File: config.mk
export PLATFORM = ihp-sg13g2
export DESIGN_NAME = pipe_hazard_ctrl_flat
export DESIGN_NICKNAME = d
export VERILOG_FILES = /design/src/rtl/pipe_ctrl_pkg.sv /design/src/rtl/pipe_hazard_ctrl_if.sv /design/src/rtl/pipe_hazard_ctrl_load_use_det.sv /design/src/rtl/pipe_hazard_ctrl.sv /design/src/flat_wrapper.sv
export SDC_FILE = /design/constraint.sdc
export NUM_CORES = 1
export LEC_CHECK = 0
export CAP_MARGIN = 25
export CORE_AREA = 18 18 81 84
export CTS_BUF_LIST = sg13g2_buf_4 sg13g2_buf_8
export DETAILED_ROUTE_END_ITERATION = 12
export DIE_AREA = 0 0 99 102
export DONT_BUFFER_PORTS = 1
export PLACE_DENSITY = 0.3
export SYNTH_ARGS = -nofsm -noshare
export SYNTH_HDL_FRONTEND = slang
export SYNTH_SLANG_ARGS = --single-unit
File: constraint.sdc
create_clock -name clk -period 1.09 [get_ports clk]
set_input_delay 0.2725 -clock clk [delete_from_list [all_inputs] [get_ports clk]]
set_output_delay 0.2725 -clock clk [all_outputs]
set_load 0.02 [all_outputs]
File: src/rtl/pipe_ctrl_pkg.sv
// rtl/pipe_ctrl_pkg.sv - shared types and constants for the pipeline hazard controller
package pipe_ctrl_pkg;

    localparam int REG_ADDR_W = 5;

    typedef enum logic [1:0] {
        AXI_IDLE      = 2'd0,
        AXI_IM_WAIT   = 2'd1,
        AXI_DM_WAIT   = 2'd2,
        AXI_BOTH_WAIT = 2'd3
    } axi_wait_e;

endpackage

File: src/rtl/pipe_hazard_ctrl_if.sv
// rtl/pipe_hazard_ctrl_if.sv - hazard controller bus; PIPE_STALL_CNT_EN adds the stall counters
interface pipe_hazard_ctrl_if;
    import pipe_ctrl_pkg::*;

    // memory handshakes
    logic                  im_req;
    logic                  im_done;
    logic                  dm_req;
    logic                  dm_done;
    // EX stage
    logic                  E_jb;
    logic                  E_is_load;
    logic [REG_ADDR_W-1:0] E_rd;
    // ID stage
    logic [REG_ADDR_W-1:0] D_rs1;
    logic [REG_ADDR_W-1:0] D_rs2;
    logic                  D_rs1_used;
    logic                  D_rs2_used;
    // controls back to the pipeline
    logic                  stall_CPU;
    logic                  stall_AXI;
    logic                  jb;
    logic                  pc_we;
    logic                  E_bubble;
`ifdef PIPE_STALL_CNT_EN
    logic [31:0]           stall_cnt;
    logic [31:0]           lu_cnt;

    modport master (
        output im_req, im_done, dm_req, dm_done,
        output E_jb, E_is_load, E_rd, D_rs1, D_rs2, D_rs1_used, D_rs2_used,
        input  stall_CPU, stall_AXI, jb, pc_we, E_bubble, stall_cnt, lu_cnt
    );
    modport slave (
        input  im_req, im_done, dm_req, dm_done,
        input  E_jb, E_is_load, E_rd, D_rs1, D_rs2, D_rs1_used, D_rs2_used,
        output stall_CPU, stall_AXI, jb, pc_we, E_bubble, stall_cnt, lu_cnt
    );
`else
    modport master (
        output im_req, im_done, dm_req, dm_done,
        output E_jb, E_is_load, E_rd, D_rs1, D_rs2, D_rs1_used, D_rs2_used,
        input  stall_CPU, stall_AXI, jb, pc_we, E_bubble
    );
    modport slave (
        input  im_req, im_done, dm_req, dm_done,
        input  E_jb, E_is_load, E_rd, D_rs1, D_rs2, D_rs1_used, D_rs2_used,
        output stall_CPU, stall_AXI, jb, pc_we, E_bubble
    );
`endif

endinterface

File: src/rtl/pipe_hazard_ctrl_load_use_det.sv
// rtl/pipe_hazard_ctrl_load_use_det.sv - combinational load-use hazard detector
module load_use_det
    import pipe_ctrl_pkg::*;
(
    input  logic                  e_is_load_i,
    input  logic [REG_ADDR_W-1:0] e_rd_i,
    input  logic [REG_ADDR_W-1:0] d_rs1_i,
    input  logic [REG_ADDR_W-1:0] d_rs2_i,
    input  logic                  d_rs1_used_i,
    input  logic                  d_rs2_used_i,
    output logic                  hazard_o
);

    logic rs1_hit;
    logic rs2_hit;

    // x0 is hardwired to zero, so a load targeting it never creates a dependency
    always_comb begin
        rs1_hit  = d_rs1_used_i && (d_rs1_i == e_rd_i);
        rs2_hit  = d_rs2_used_i && (d_rs2_i == e_rd_i);
        hazard_o = e_is_load_i && (e_rd_i != '0) && (rs1_hit || rs2_hit);
    end

endmodule

File: src/rtl/pipe_hazard_ctrl.sv
// rtl/pipe_hazard_ctrl.sv - memory-wait FSM, deferred branch flush and load-use stall; PIPE_STALL_CNT_EN adds counters
module pipe_hazard_ctrl
    import pipe_ctrl_pkg::*;
(
    input  logic               clk,
    input  logic               rst,
    pipe_hazard_ctrl_if.slave  bus
);

    axi_wait_e state_q, state_d;
    logic      jb_pend_q, jb_pend_d;
    logic      im_wait;
    logic      dm_wait;
    logic      stall_axi;
    logic      lu_hazard;
    logic      jb_fire;
    logic      stall_cpu;

    load_use_det u_load_use_det (
        .e_is_load_i  (bus.E_is_load),
        .e_rd_i       (bus.E_rd),
        .d_rs1_i      (bus.D_rs1),
        .d_rs2_i      (bus.D_rs2),
        .d_rs1_used_i (bus.D_rs1_used),
        .d_rs2_used_i (bus.D_rs2_used),
        .hazard_o     (lu_hazard)
    );

    // A request completing in its own cycle costs nothing; only the rest open a wait
    always_comb begin
        im_wait = bus.im_req && !bus.im_done;
        dm_wait = bus.dm_req && !bus.dm_done;
    end

    // Wait-state transitions; new requests are only accepted from IDLE, stray dones are ignored
    always_comb begin
        state_d = state_q;
        case (state_q)
            AXI_IDLE: begin
                if (im_wait && dm_wait) state_d = AXI_BOTH_WAIT;
                else if (im_wait)       state_d = AXI_IM_WAIT;
                else if (dm_wait)       state_d = AXI_DM_WAIT;
            end
            AXI_IM_WAIT: begin
                if (bus.im_done) state_d = AXI_IDLE;
            end
            AXI_DM_WAIT: begin
                if (bus.dm_done) state_d = AXI_IDLE;
            end
            AXI_BOTH_WAIT: begin
                case ({bus.im_done, bus.dm_done})
                    2'b10:   state_d = AXI_DM_WAIT;
                    2'b01:   state_d = AXI_IM_WAIT;
                    2'b11:   state_d = AXI_IDLE;
                    default: state_d = AXI_BOTH_WAIT;
                endcase
            end
            default: state_d = AXI_IDLE;
        endcase
    end

    // Stall, flush and PC control; a branch seen during a memory stall is held until release
    always_comb begin
        stall_axi = (state_q != AXI_IDLE) || im_wait || dm_wait;
        jb_fire   = !stall_axi && (bus.E_jb || jb_pend_q);
        stall_cpu = lu_hazard && !jb_fire;
        jb_pend_d = jb_pend_q;
        if (stall_axi && bus.E_jb) jb_pend_d = 1'b1;
        else if (jb_fire)          jb_pend_d = 1'b0;
    end

    assign bus.stall_AXI = stall_axi;
    assign bus.stall_CPU = stall_cpu;
    assign bus.jb        = jb_fire;
    assign bus.pc_we     = !(stall_cpu || stall_axi) || jb_fire;
    assign bus.E_bubble  = stall_cpu && !stall_axi;

    // FSM and pending-flush registers
    always_ff @(posedge clk) begin
        if (rst) begin
            state_q   <= AXI_IDLE;
            jb_pend_q <= 1'b0;
        end else begin
            state_q   <= state_d;
            jb_pend_q <= jb_pend_d;
        end
    end

`ifdef PIPE_STALL_CNT_EN
    logic [31:0] stall_cnt_q, stall_cnt_d;
    logic [31:0] lu_cnt_q, lu_cnt_d;

    // Free-running stall statistics; natural 32-bit wrap
    always_comb begin
        stall_cnt_d = stall_cnt_q + {31'd0, stall_axi};
        lu_cnt_d    = lu_cnt_q + {31'd0, stall_cpu};
    end

    // Counter registers
    always_ff @(posedge clk) begin
        if (rst) begin
            stall_cnt_q <= '0;
            lu_cnt_q    <= '0;
        end else begin
            stall_cnt_q <= stall_cnt_d;
            lu_cnt_q    <= lu_cnt_d;
        end
    end

    assign bus.stall_cnt = stall_cnt_q;
    assign bus.lu_cnt    = lu_cnt_q;
`endif

endmodule
File: src/flat_wrapper.sv
// flat-port wrapper written by rule: the top's interface ports become plain ports
module pipe_hazard_ctrl_flat import pipe_ctrl_pkg::*;
  (clk, rst, bus_im_req, bus_im_done, bus_dm_req, bus_dm_done, bus_E_jb, bus_E_is_load, bus_E_rd, bus_D_rs1, bus_D_rs2, bus_D_rs1_used, bus_D_rs2_used, bus_stall_CPU, bus_stall_AXI, bus_jb, bus_pc_we, bus_E_bubble);
  pipe_hazard_ctrl_if bus_i ();
  input  logic clk;
  input  logic rst;
  input wire logic [$bits(bus_i.im_req)-1:0] bus_im_req;
  input wire logic [$bits(bus_i.im_done)-1:0] bus_im_done;
  input wire logic [$bits(bus_i.dm_req)-1:0] bus_dm_req;
  input wire logic [$bits(bus_i.dm_done)-1:0] bus_dm_done;
  input wire logic [$bits(bus_i.E_jb)-1:0] bus_E_jb;
  input wire logic [$bits(bus_i.E_is_load)-1:0] bus_E_is_load;
  input wire logic [$bits(bus_i.E_rd)-1:0] bus_E_rd;
  input wire logic [$bits(bus_i.D_rs1)-1:0] bus_D_rs1;
  input wire logic [$bits(bus_i.D_rs2)-1:0] bus_D_rs2;
  input wire logic [$bits(bus_i.D_rs1_used)-1:0] bus_D_rs1_used;
  input wire logic [$bits(bus_i.D_rs2_used)-1:0] bus_D_rs2_used;
  output wire logic [$bits(bus_i.stall_CPU)-1:0] bus_stall_CPU;
  output wire logic [$bits(bus_i.stall_AXI)-1:0] bus_stall_AXI;
  output wire logic [$bits(bus_i.jb)-1:0] bus_jb;
  output wire logic [$bits(bus_i.pc_we)-1:0] bus_pc_we;
  output wire logic [$bits(bus_i.E_bubble)-1:0] bus_E_bubble;
  assign bus_i.im_req = bus_im_req;
  assign bus_i.im_done = bus_im_done;
  assign bus_i.dm_req = bus_dm_req;
  assign bus_i.dm_done = bus_dm_done;
  assign bus_i.E_jb = bus_E_jb;
  assign bus_i.E_is_load = bus_E_is_load;
  assign bus_i.E_rd = bus_E_rd;
  assign bus_i.D_rs1 = bus_D_rs1;
  assign bus_i.D_rs2 = bus_D_rs2;
  assign bus_i.D_rs1_used = bus_D_rs1_used;
  assign bus_i.D_rs2_used = bus_D_rs2_used;
  assign bus_stall_CPU = bus_i.stall_CPU;
  assign bus_stall_AXI = bus_i.stall_AXI;
  assign bus_jb = bus_i.jb;
  assign bus_pc_we = bus_i.pc_we;
  assign bus_E_bubble = bus_i.E_bubble;
  pipe_hazard_ctrl u_core (.clk(clk), .rst(rst), .bus(bus_i));
endmodule
==> summary.txt, run 1 <==
Outcome -> complete, but fails checks
Failing checks -> negative setup slack
Total number of vias -> 262
IO Count -> 30
Share of the synthesized area in the top cell type -> 28.32%
Clock sink count -> 3
Tapcells -> 0
Worst Path Max Fanout -> 3
Footprint of the multi-input gates -> 370.1 um^2
Drt first pass iters -> 2
First-pass GRT wire length -> 2.160 mm
Avg WL per Cell -> 28.90 um
Hold Buf Count CTS -> 0
Syn_area_per_cell -> 13.66 um^2
HP Class -> in2reg
Drt initial violations -> 12
CP max-delay cell -> or3_2
Post-Synthesis Cell Area -> 518.9 um^2
CTS tree -> built
Max-fanout violation count -> 0
Grt Metal2 use -> 4.654%
Slew headroom -> 93.84%
Grt Metal4 use -> 0%
Total track usage -> 2.190%
Gr ovfl total -> 0
Die Y -> 102 um
Final worst path period share -> 114.8%
Critical path arrival -> 0.98 ns
Area growth syn-to-layout -> 37.41%
Placed Cells -> 46
Peak supply drop -> 1.174 mV
Main area contributors after synthesis -> dfrbpq_1 28%, xor2_1 22%, xnor2_1 5.6%
CP cell instances -> xor2_1, nor4_2, a22oi_1, or3_2, nor2_2, buf_2
# setup viols final -> 3
Synthesized flop and latch total -> 3
Fin. max-slew vios -> 0
Clock root cell -> buf_4
GR Util Metal3 -> 4.125%
Warnings, synthesis -> 1
Leak -> 207.9 nW
Hold Vio Cnt, Final -> 0
Most Used Layer, Global Route -> Metal2
Non-Filler Instances -> 52
Unrepaired setup endpoints after global routing -> true
CP required -> 0.82 ns
Synth cell types -> 17
Pin count of the biggest net entering global routing -> 4
Actual slew at the worst max-slew pin -> 0.1544 ns
Core area -> 4010 um^2
Number of H-tree levels -> 1
Fraction of layout cells with a size suffix above 1 -> 34.62%
Final WS setup -> -0.1612 ns
Register Area -> 148.8 um^2
Synth Flop Type -> dfrbpq_1
Vias per std cell -> 5.038
Post-DP HPWL -> 1.386 mm
Number of global-route vias before repair -> 285
Yosys top cell by area -> dfrbpq_1
Sum of buffers and inverters on the critical path -> 1
Post-route DRC violation count -> 0
Fin crit period -> 1.251 ns
Layout Skew -> 0.002981 ns
Critical Path End Type -> primary output
Nets -> 78
Number of max-cap violations -> 0
Mapped Cells -> 38
Critical path's top delay family -> simple AND/OR/NAND/NOR gates
CTS Buf Count -> 3
Initial antenna violation count -> 0
Detailed Route WL -> 1.503 mm
Die W -> 99 um
# rows -> 17
Final antenna-violating net count -> 0
Die area -> 10100 um^2
Clock-pin slew on the worst setup and hold paths -> 0.03 ns
FILL cells -> 298
Layout Utilization -> 17.78%
Crit-path max cell delay -> 0.20 ns
PD cells -> 532.3 nW/um^2
CTS Buffer Depth -> 2
Initial Util -> 12.94%
Clk Latency, worst-skew pair -> 0.15 ns
Final GP Congestion -> 0.4832
Register area share after synthesis -> 28.32%
Max Fclk -> 799.2 MHz
Worst Setup Start Kind -> input port
WS Path Type -> in2out
Number of diodes -> 0
Port-buffer cells -> 0
==> flip-flops by register name (all words and copies together), names as in the netlist <==
signal / cells
u_core.jb_pend_q: 1
u_core.state_q: 2
==> cell usage after synthesis, drive strengths merged, types with 2 or more instances <==
cell / count
nand2b: 2
xnor2: 2
nor4: 2
nor2: 3
inv: 4
and2: 3
dfrbpq: 3
xor2: 8
a21oi: 2
nor3: 3
==> repair_timing <==
item	4_1_cts	5_1_grt
pin swaps	5	4
setup buffers	2	2
setup endpoints to repair	5	5
gates resized for setup	7	7
==> routing by layer <==
metal | wire, um | share of wire [%] | up-vias
Metal1 | - | - | 156
Metal2 | 660 | 44 | 106
Metal3 | 843 | 56 | 0
Metal4 | 0 | 0 | 0
Metal5 | 0 | 0 | -
==> where the power goes <==
part / internal [mW] / switching [mW]
sequential: 0.157 / 0.00167
combinational: 0.0437 / 0.0360
clock: 0.103 / 0.0386
==> worst paths after layout <==
kind         cells past startpoint              start                 to  slack, ns
max reg2reg                      6  u_core.state_q[1]   u_core.jb_pend_q       0.31
max                              6        bus_E_rd[2]       bus_E_bubble      -0.16
min                              1        bus_dm_done  u_core.state_q[1]       0.17
min reg2reg                      2  u_core.state_q[1]  u_core.state_q[1]       0.29
==> metrics by stage <==
step | worst slack, ns | hold WS (ns) | power [mW] | instance area (um^2) | setup TNS [ns]
after floorplan | -0.3080 | 0.2633 | 0.2034 | 535.2 | -0.8548
after global placement | -0.2244 | 0.2822 | 0.2199 | 580.6 | -0.5676
after detailed placement | -0.2338 | 0.2814 | 0.2193 | 580.6 | -0.5896
after CTS | -0.1543 | 0.1701 | 0.3743 | 682.2 | -0.4237
after global routing | -0.1838 | 0.1670 | 0.3967 | 713.1 | -0.5534
final | -0.1612 | 0.1726 | 0.3796 | 713.1 | -0.4474
==> logic make-up after synthesis <==
kind of cell,synth area share (%)
DFF,28.32
AOI/OAI and AO/OA,7.336
xor gates and xnor gates,27.97
and+or+nand+nor,30.77
other,1.399
buffers and inverters,4.196
==> layout make-up <==
class                   count  area share (%)
clock buffers               3           6.107
clock inverters             1          0.7634
inverters                   4           3.817
multi-input cells          30           51.91
flip-flops and latches      3           20.87
tie cells                   3           3.053
repair buffers              8           13.49
==> cell usage in the layout (no fill, tap or decap), types with 3 or more instances in the layout <==
cell    synthesis  routed
buf_2           0       3
buf_4           0       3
buf_1           0       3
xor2_1          8       8
nor3_1          3       3
inv_2           0       3
tiehi           1       3
No activity file was read; power rests on OpenSTA's default activity.
==> run 2, diff against run 1 <==
- clock period: 1.09 -> 1.3 ns (I/O delays scaled with it)
==> summary.txt, run 2 (synthesis gave the netlist of run 1 again) <==
# rows -> 17
Fraction of layout cells with a size suffix above 1 -> 20.41%
Total number of vias -> 253
Number of diodes -> 0
Number of global-route vias before repair -> 290
Switching power -> 0.05791 mW
Actual slew at the worst max-slew pin -> 0.1533 ns
Total track usage -> 2.128%
FF-to-FF setup slack -> 0.55 ns
Hold WS -> 0.2279 ns
Number of H-tree levels -> 1
Post-route DRC violation count -> 0
Die area -> 10100 um^2
Final WS setup -> -0.05010 ns
Unrepaired setup endpoints after global routing -> true
Post-place instance area -> 566.1 um^2
PD cells -> 467.8 nW/um^2
Tot Pwr -> 0.2987 mW
Gr ovfl total -> 0
Detailed Route WL -> 1.484 mm
CP cell instances -> xor2_1, nor4_2, a22oi_1, or3_2, nor2_2, buf_2
Drt initial violations -> 7
Fin crit period -> 1.350 ns
Die W -> 99 um
Critical path arrival -> 1.03 ns
Critical Path End Type -> primary output
CP max-delay cell -> or3_2
Pre-CTS setup slack -> -0.1246 ns
IO Count -> 30
Sw Share -> 19.39%
Final antenna-violating net count -> 0
Reg2reg path depth -> 5
Peak supply drop -> 0.9333 mV
Max Fclk -> 740.7 MHz
CTS Buf Count -> 3
Critical path's top delay family -> simple AND/OR/NAND/NOR gates
Crit-path max cell delay -> 0.19 ns
Initial Util -> 12.94%
Nets -> 75
Finished Cell Area -> 638.7 um^2
CP required -> 0.98 ns
Die Y -> 102 um
WS Path Type -> in2out
Post-DP HPWL -> 1.339 mm
Area growth syn-to-layout -> 23.08%
Slew headroom -> 93.89%
Worst Setup Start Kind -> input port
Pin count of the biggest net entering global routing -> 4
Combinational share of power -> 16.7%
Clk Latency, worst-skew pair -> 0.15 ns
Clock sink count -> 3
Leading cell type in the layout, fill and taps excluded -> xor2_1
Clock-pin slew on the worst setup and hold paths -> 0.03 ns
Leak -> 210.7 nW
CTS Buffer Depth -> 2
Drt first pass iters -> 3
Vias per std cell -> 5.163
Hold Buf Count CTS -> 0
Max reg flops -> 2
CTS tree -> built
Sequential share of power -> 44.2%
Port-buffer cells -> 0
# setup viols final -> 3
Pint -> 0.2406 mW
WHS Path Cells -> 1
Clock root cell -> buf_4
First-pass GRT wire length -> 2.116 mm
Layout Utilization -> 15.93%
Setup TNS -> -0.1181 ns
Max-fanout violation count -> 0
Sum of buffers and inverters on the critical path -> 1
Final worst path period share -> 103.9%
Hold Vio Cnt, Final -> 0
HP Class -> in2reg
Biggest regs -> u_core.state_q: 2 flops, u_core.jb_pend_q: 1 flops
Commonest cells after routing, fill and taps aside -> 8 x xor2_1, 4 x inv_1, 4 x buf_1
Outcome -> complete, but fails checks
Placed Cells -> 44
Fin. max-slew vios -> 0
Crit path depth -> 6
Biggest register -> u_core.state_q
Worst Path Max Fanout -> 3
Non-Filler Instances -> 49
Initial antenna violation count -> 0
Avg WL per Cell -> 30.29 um
Number of max-cap violations -> 0
Final GP Congestion -> 0.4932
Tapcells -> 0
Core area -> 4010 um^2
Clock network power share -> 39.1%
Failing checks -> negative setup slack
Layout Skew -> 0.002455 ns
-- run 2: changes by cell type in the layout (fill, tap and decap cells not counted), sizes merged --
cell,previous run,this run
buf,11,8
-- run 2: power by group through the flow --
stage / combinational [mW] / sequential (mW) / clock, mW
finish: 0.0499 / 0.132 / 0.117
detailed placement: 0.0477 / 0.133 / 0
global route: 0.0560 / 0.132 / 0.127
global placement: 0.0485 / 0.133 / 0
floorplan: 0.0378 / 0.133 / 0
CTS: 0.0502 / 0.132 / 0.120
-- run 2: final timing paths --
| check | to | from |
|---|---|---|
| worst max register to register | u_core.jb_pend_q | u_core.state_q[1] |
| worst max-delay path | bus_E_bubble | bus_D_rs2[4] |
| worst min register to register | u_core.state_q[0] | u_core.state_q[0] |
| worst min-delay path | u_core.state_q[1] | bus_dm_done |
-- run 2: timing repair --
item,4_1_cts,5_1_grt
setup buffers,0,1
pin swaps,3,1
resized for setup,2,1
endpoints found under the hold margin,0,0
endpoints found under the setup margin,3,3
-- run 2: per-layer routing --
metal,track usage [%],part of all wire (%),wire length (um)
Metal2,4.325,43,639
Metal3,4.162,57,845
Metal4,0,0,0
Metal5,0,0,0
-- run 2: cell type report --
cell class	count	area, um^2
clock buffers	3	43.55
clock inverters	1	5.443
inverters	4	23.59
tie cells	3	21.77
fillers	305	3371
multi-input cells	30	359.3
repair buffers	5	38.10
flip-flops and latches	3	147.0
==> run 3, diff against run 2 <==
- clock period: 1.3 -> 1.6 ns (I/O delays scaled with it)
==> summary.txt, run 3 (synthesis gave the netlist of run 1 again) <==
Outcome -> finished clean
Reg2reg path depth -> 5
Fin. max-slew vios -> 0
CP max-delay cell -> or3_2
Pin count of the biggest net entering global routing -> 4
Clock-pin slew on the worst setup and hold paths -> 0.03 ns
Biggest register -> u_core.state_q
Critical path arrival -> 1.12 ns
Number of diodes -> 0
CTS tree -> built
# rows -> 17
Layout Skew -> 0.001422 ns
Core area -> 4010 um^2
Nets -> 74
Final GP Congestion -> 0.4900
Area growth syn-to-layout -> 20.63%
Most Used Layer, Global Route -> Metal3
HP Class -> reg2reg
CP cell instances -> xor2_1, nor4_2, a22oi_1, or3_2, nor2_1, buf_2
Hold WS -> 0.2847 ns
Clock sink count -> 3
Slew headroom -> 93.88%
Commonest cells after routing, fill and taps aside -> 8 x xor2_1, 5 x inv_1
IO Count -> 30
Initial Util -> 12.94%
Die Y -> 102 um
Critical path's top delay family -> simple AND/OR/NAND/NOR gates
Avg WL per Cell -> 31.21 um
Hold Vio Cnt, Final -> 0
Metal2 WL -> 607 um
Tapcells -> 0
Vias per std cell -> 5.333
Actual slew at the worst max-slew pin -> 0.1535 ns
Footprint of the multi-input gates -> 355.6 um^2
Register Area -> 147.0 um^2
Max Fclk -> 656.6 MHz
CP Launch Point -> bus_E_rd[2]
Port-buffer cells -> 0
Gr ovfl total -> 0
First-pass GRT wire length -> 2.145 mm
Drt first pass iters -> 2
Drt initial violations -> 11
# Post-CTS Setup Buffers -> 0
CP required -> 1.20 ns
Clk Latency, worst-skew pair -> 0.15 ns
Setup TNS -> 0 ns
Post-route DRC violation count -> 0
FILL cells -> 307
Number of max-cap violations -> 0
Crit-path max cell delay -> 0.20 ns
Leak -> 210.4 nW
Grt Metal4 use -> 0%
Max reg flops -> 2
Max-fanout violation count -> 0
Worst Path Max Fanout -> 3
# setup viols final -> 0
Detailed Route WL -> 1.498 mm
GR Util Metal3 -> 4.645%
Worst Setup Start Kind -> input port
Grt Metal2 use -> 3.855%
CTS Buffer Depth -> 2
Fraction of layout cells with a size suffix above 1 -> 16.67%
Die W -> 99 um
Non-Filler Instances -> 48
Metal3 Wirelength -> 890 um
Fin crit period -> 1.523 ns
Clock root cell -> buf_4
Reg-to-reg startpoint -> u_core.state_q[1]
Sum of buffers and inverters on the critical path -> 1
Total number of vias -> 256
Biggest regs -> u_core.state_q: 2 flops, u_core.jb_pend_q: 1 flops
Number of H-tree levels -> 1
Final worst path period share -> 95.19%
FF-to-FF setup slack -> 0.87 ns
Initial antenna violation count -> 0
Critical Path End Type -> primary output
Final antenna-violating net count -> 0
Die area -> 10100 um^2
Number of global-route vias before repair -> 281
Metal4 WL post-DR -> 0 um
Peak supply drop -> 1.929 mV
Total track usage -> 2.159%
WHS Path Cells -> 2
PD cells -> 388.3 nW/um^2
WS Path Type -> in2out
Unrepaired setup endpoints after global routing -> false
CP endpoint -> bus_E_bubble
Placed Cells -> 44
CTS Buf Count -> 3
R2R Path End -> u_core.jb_pend_q
Crit path depth -> 6
Post-DP HPWL -> 1.378 mm
Leading cell type in the layout, fill and taps excluded -> xor2_1
run 3: changes by cell type in the layout (fill, tap and decap cells not counted):
| cell | before | now |
|---|---|---|
| inv_2 | 1 | 0 |
| buf_1 | 4 | 3 |
| inv_1 | 4 | 5 |
| nor2_1 | 1 | 2 |
| nor2_2 | 2 | 1 |
run 3: area by class of cell:
class | count | area share (%)
Multi-Input combinational cell | 30 | 56.81
Sequential cell | 3 | 23.48
Timing Repair Buffer | 4 | 4.928
Clock buffer | 3 | 6.957
Inverter | 4 | 3.478
Tie cell | 3 | 3.478
Clock inverter | 1 | 0.8696
run 3: power by group:
part           switching (mW)  total, mW  internal [mW]
sequential           0.000914      0.107          0.106
combinational          0.0209     0.0400         0.0191
clock                  0.0256     0.0957         0.0698
run 3: how the worst min path moves through the flow:
stage | startpoint | to | slack, ns
after floorplan | u_core.state_q[0] | u_core.state_q[0] | 0.26
after global placement | u_core.state_q[1] | u_core.state_q[1] | 0.28
after detailed placement | u_core.state_q[0] | u_core.state_q[0] | 0.28
after CTS | u_core.state_q[0] | u_core.state_q[0] | 0.29
after global routing | bus_dm_done | u_core.state_q[1] | 0.30
final | u_core.state_q[0] | u_core.state_q[0] | 0.28
run 3: what timing repair did:
| item | 4_1_cts | 5_1_grt |
|---|---|---|
| hold endpoints to repair | 0 | 0 |
| resized for setup | 0 | 1 |
| endpoints found under the setup margin | 0 | 1 |
| hold buffers | 0 | 0 |
run 3: stage by stage:
stage	area (um^2)	setup WS, ns	total power [mW]	util [%]
6_report	626.0	0.07696	0.2430	15.61
4_1_cts	615.1	0.01257	0.2451	15.34
3_5_place_dp	566.1	0.01597	0.1476	14.12
3_3_place_gp	566.1	0.03597	0.1480	14.12
2_1_floorplan	535.2	-0.05297	0.1386	-
5_1_grt	626.0	0.006765	0.2590	15.61
run 3: metal layers:
layer   share of wire [%]  vias to the layer above
Metal1                  -                      148
Metal2                 41                      108
Metal3                 59                        0
Metal4                  0                        0
Metal5                  0                        -
run 3: worst register-to-register path, stage by stage (launching register included):
cell and delay [ns]:
dfrbpq_1 0.18, inv_1 0.04, nand4_1 0.17, buf_1 0.13, inv_1 0.05, nor3_1 0.04
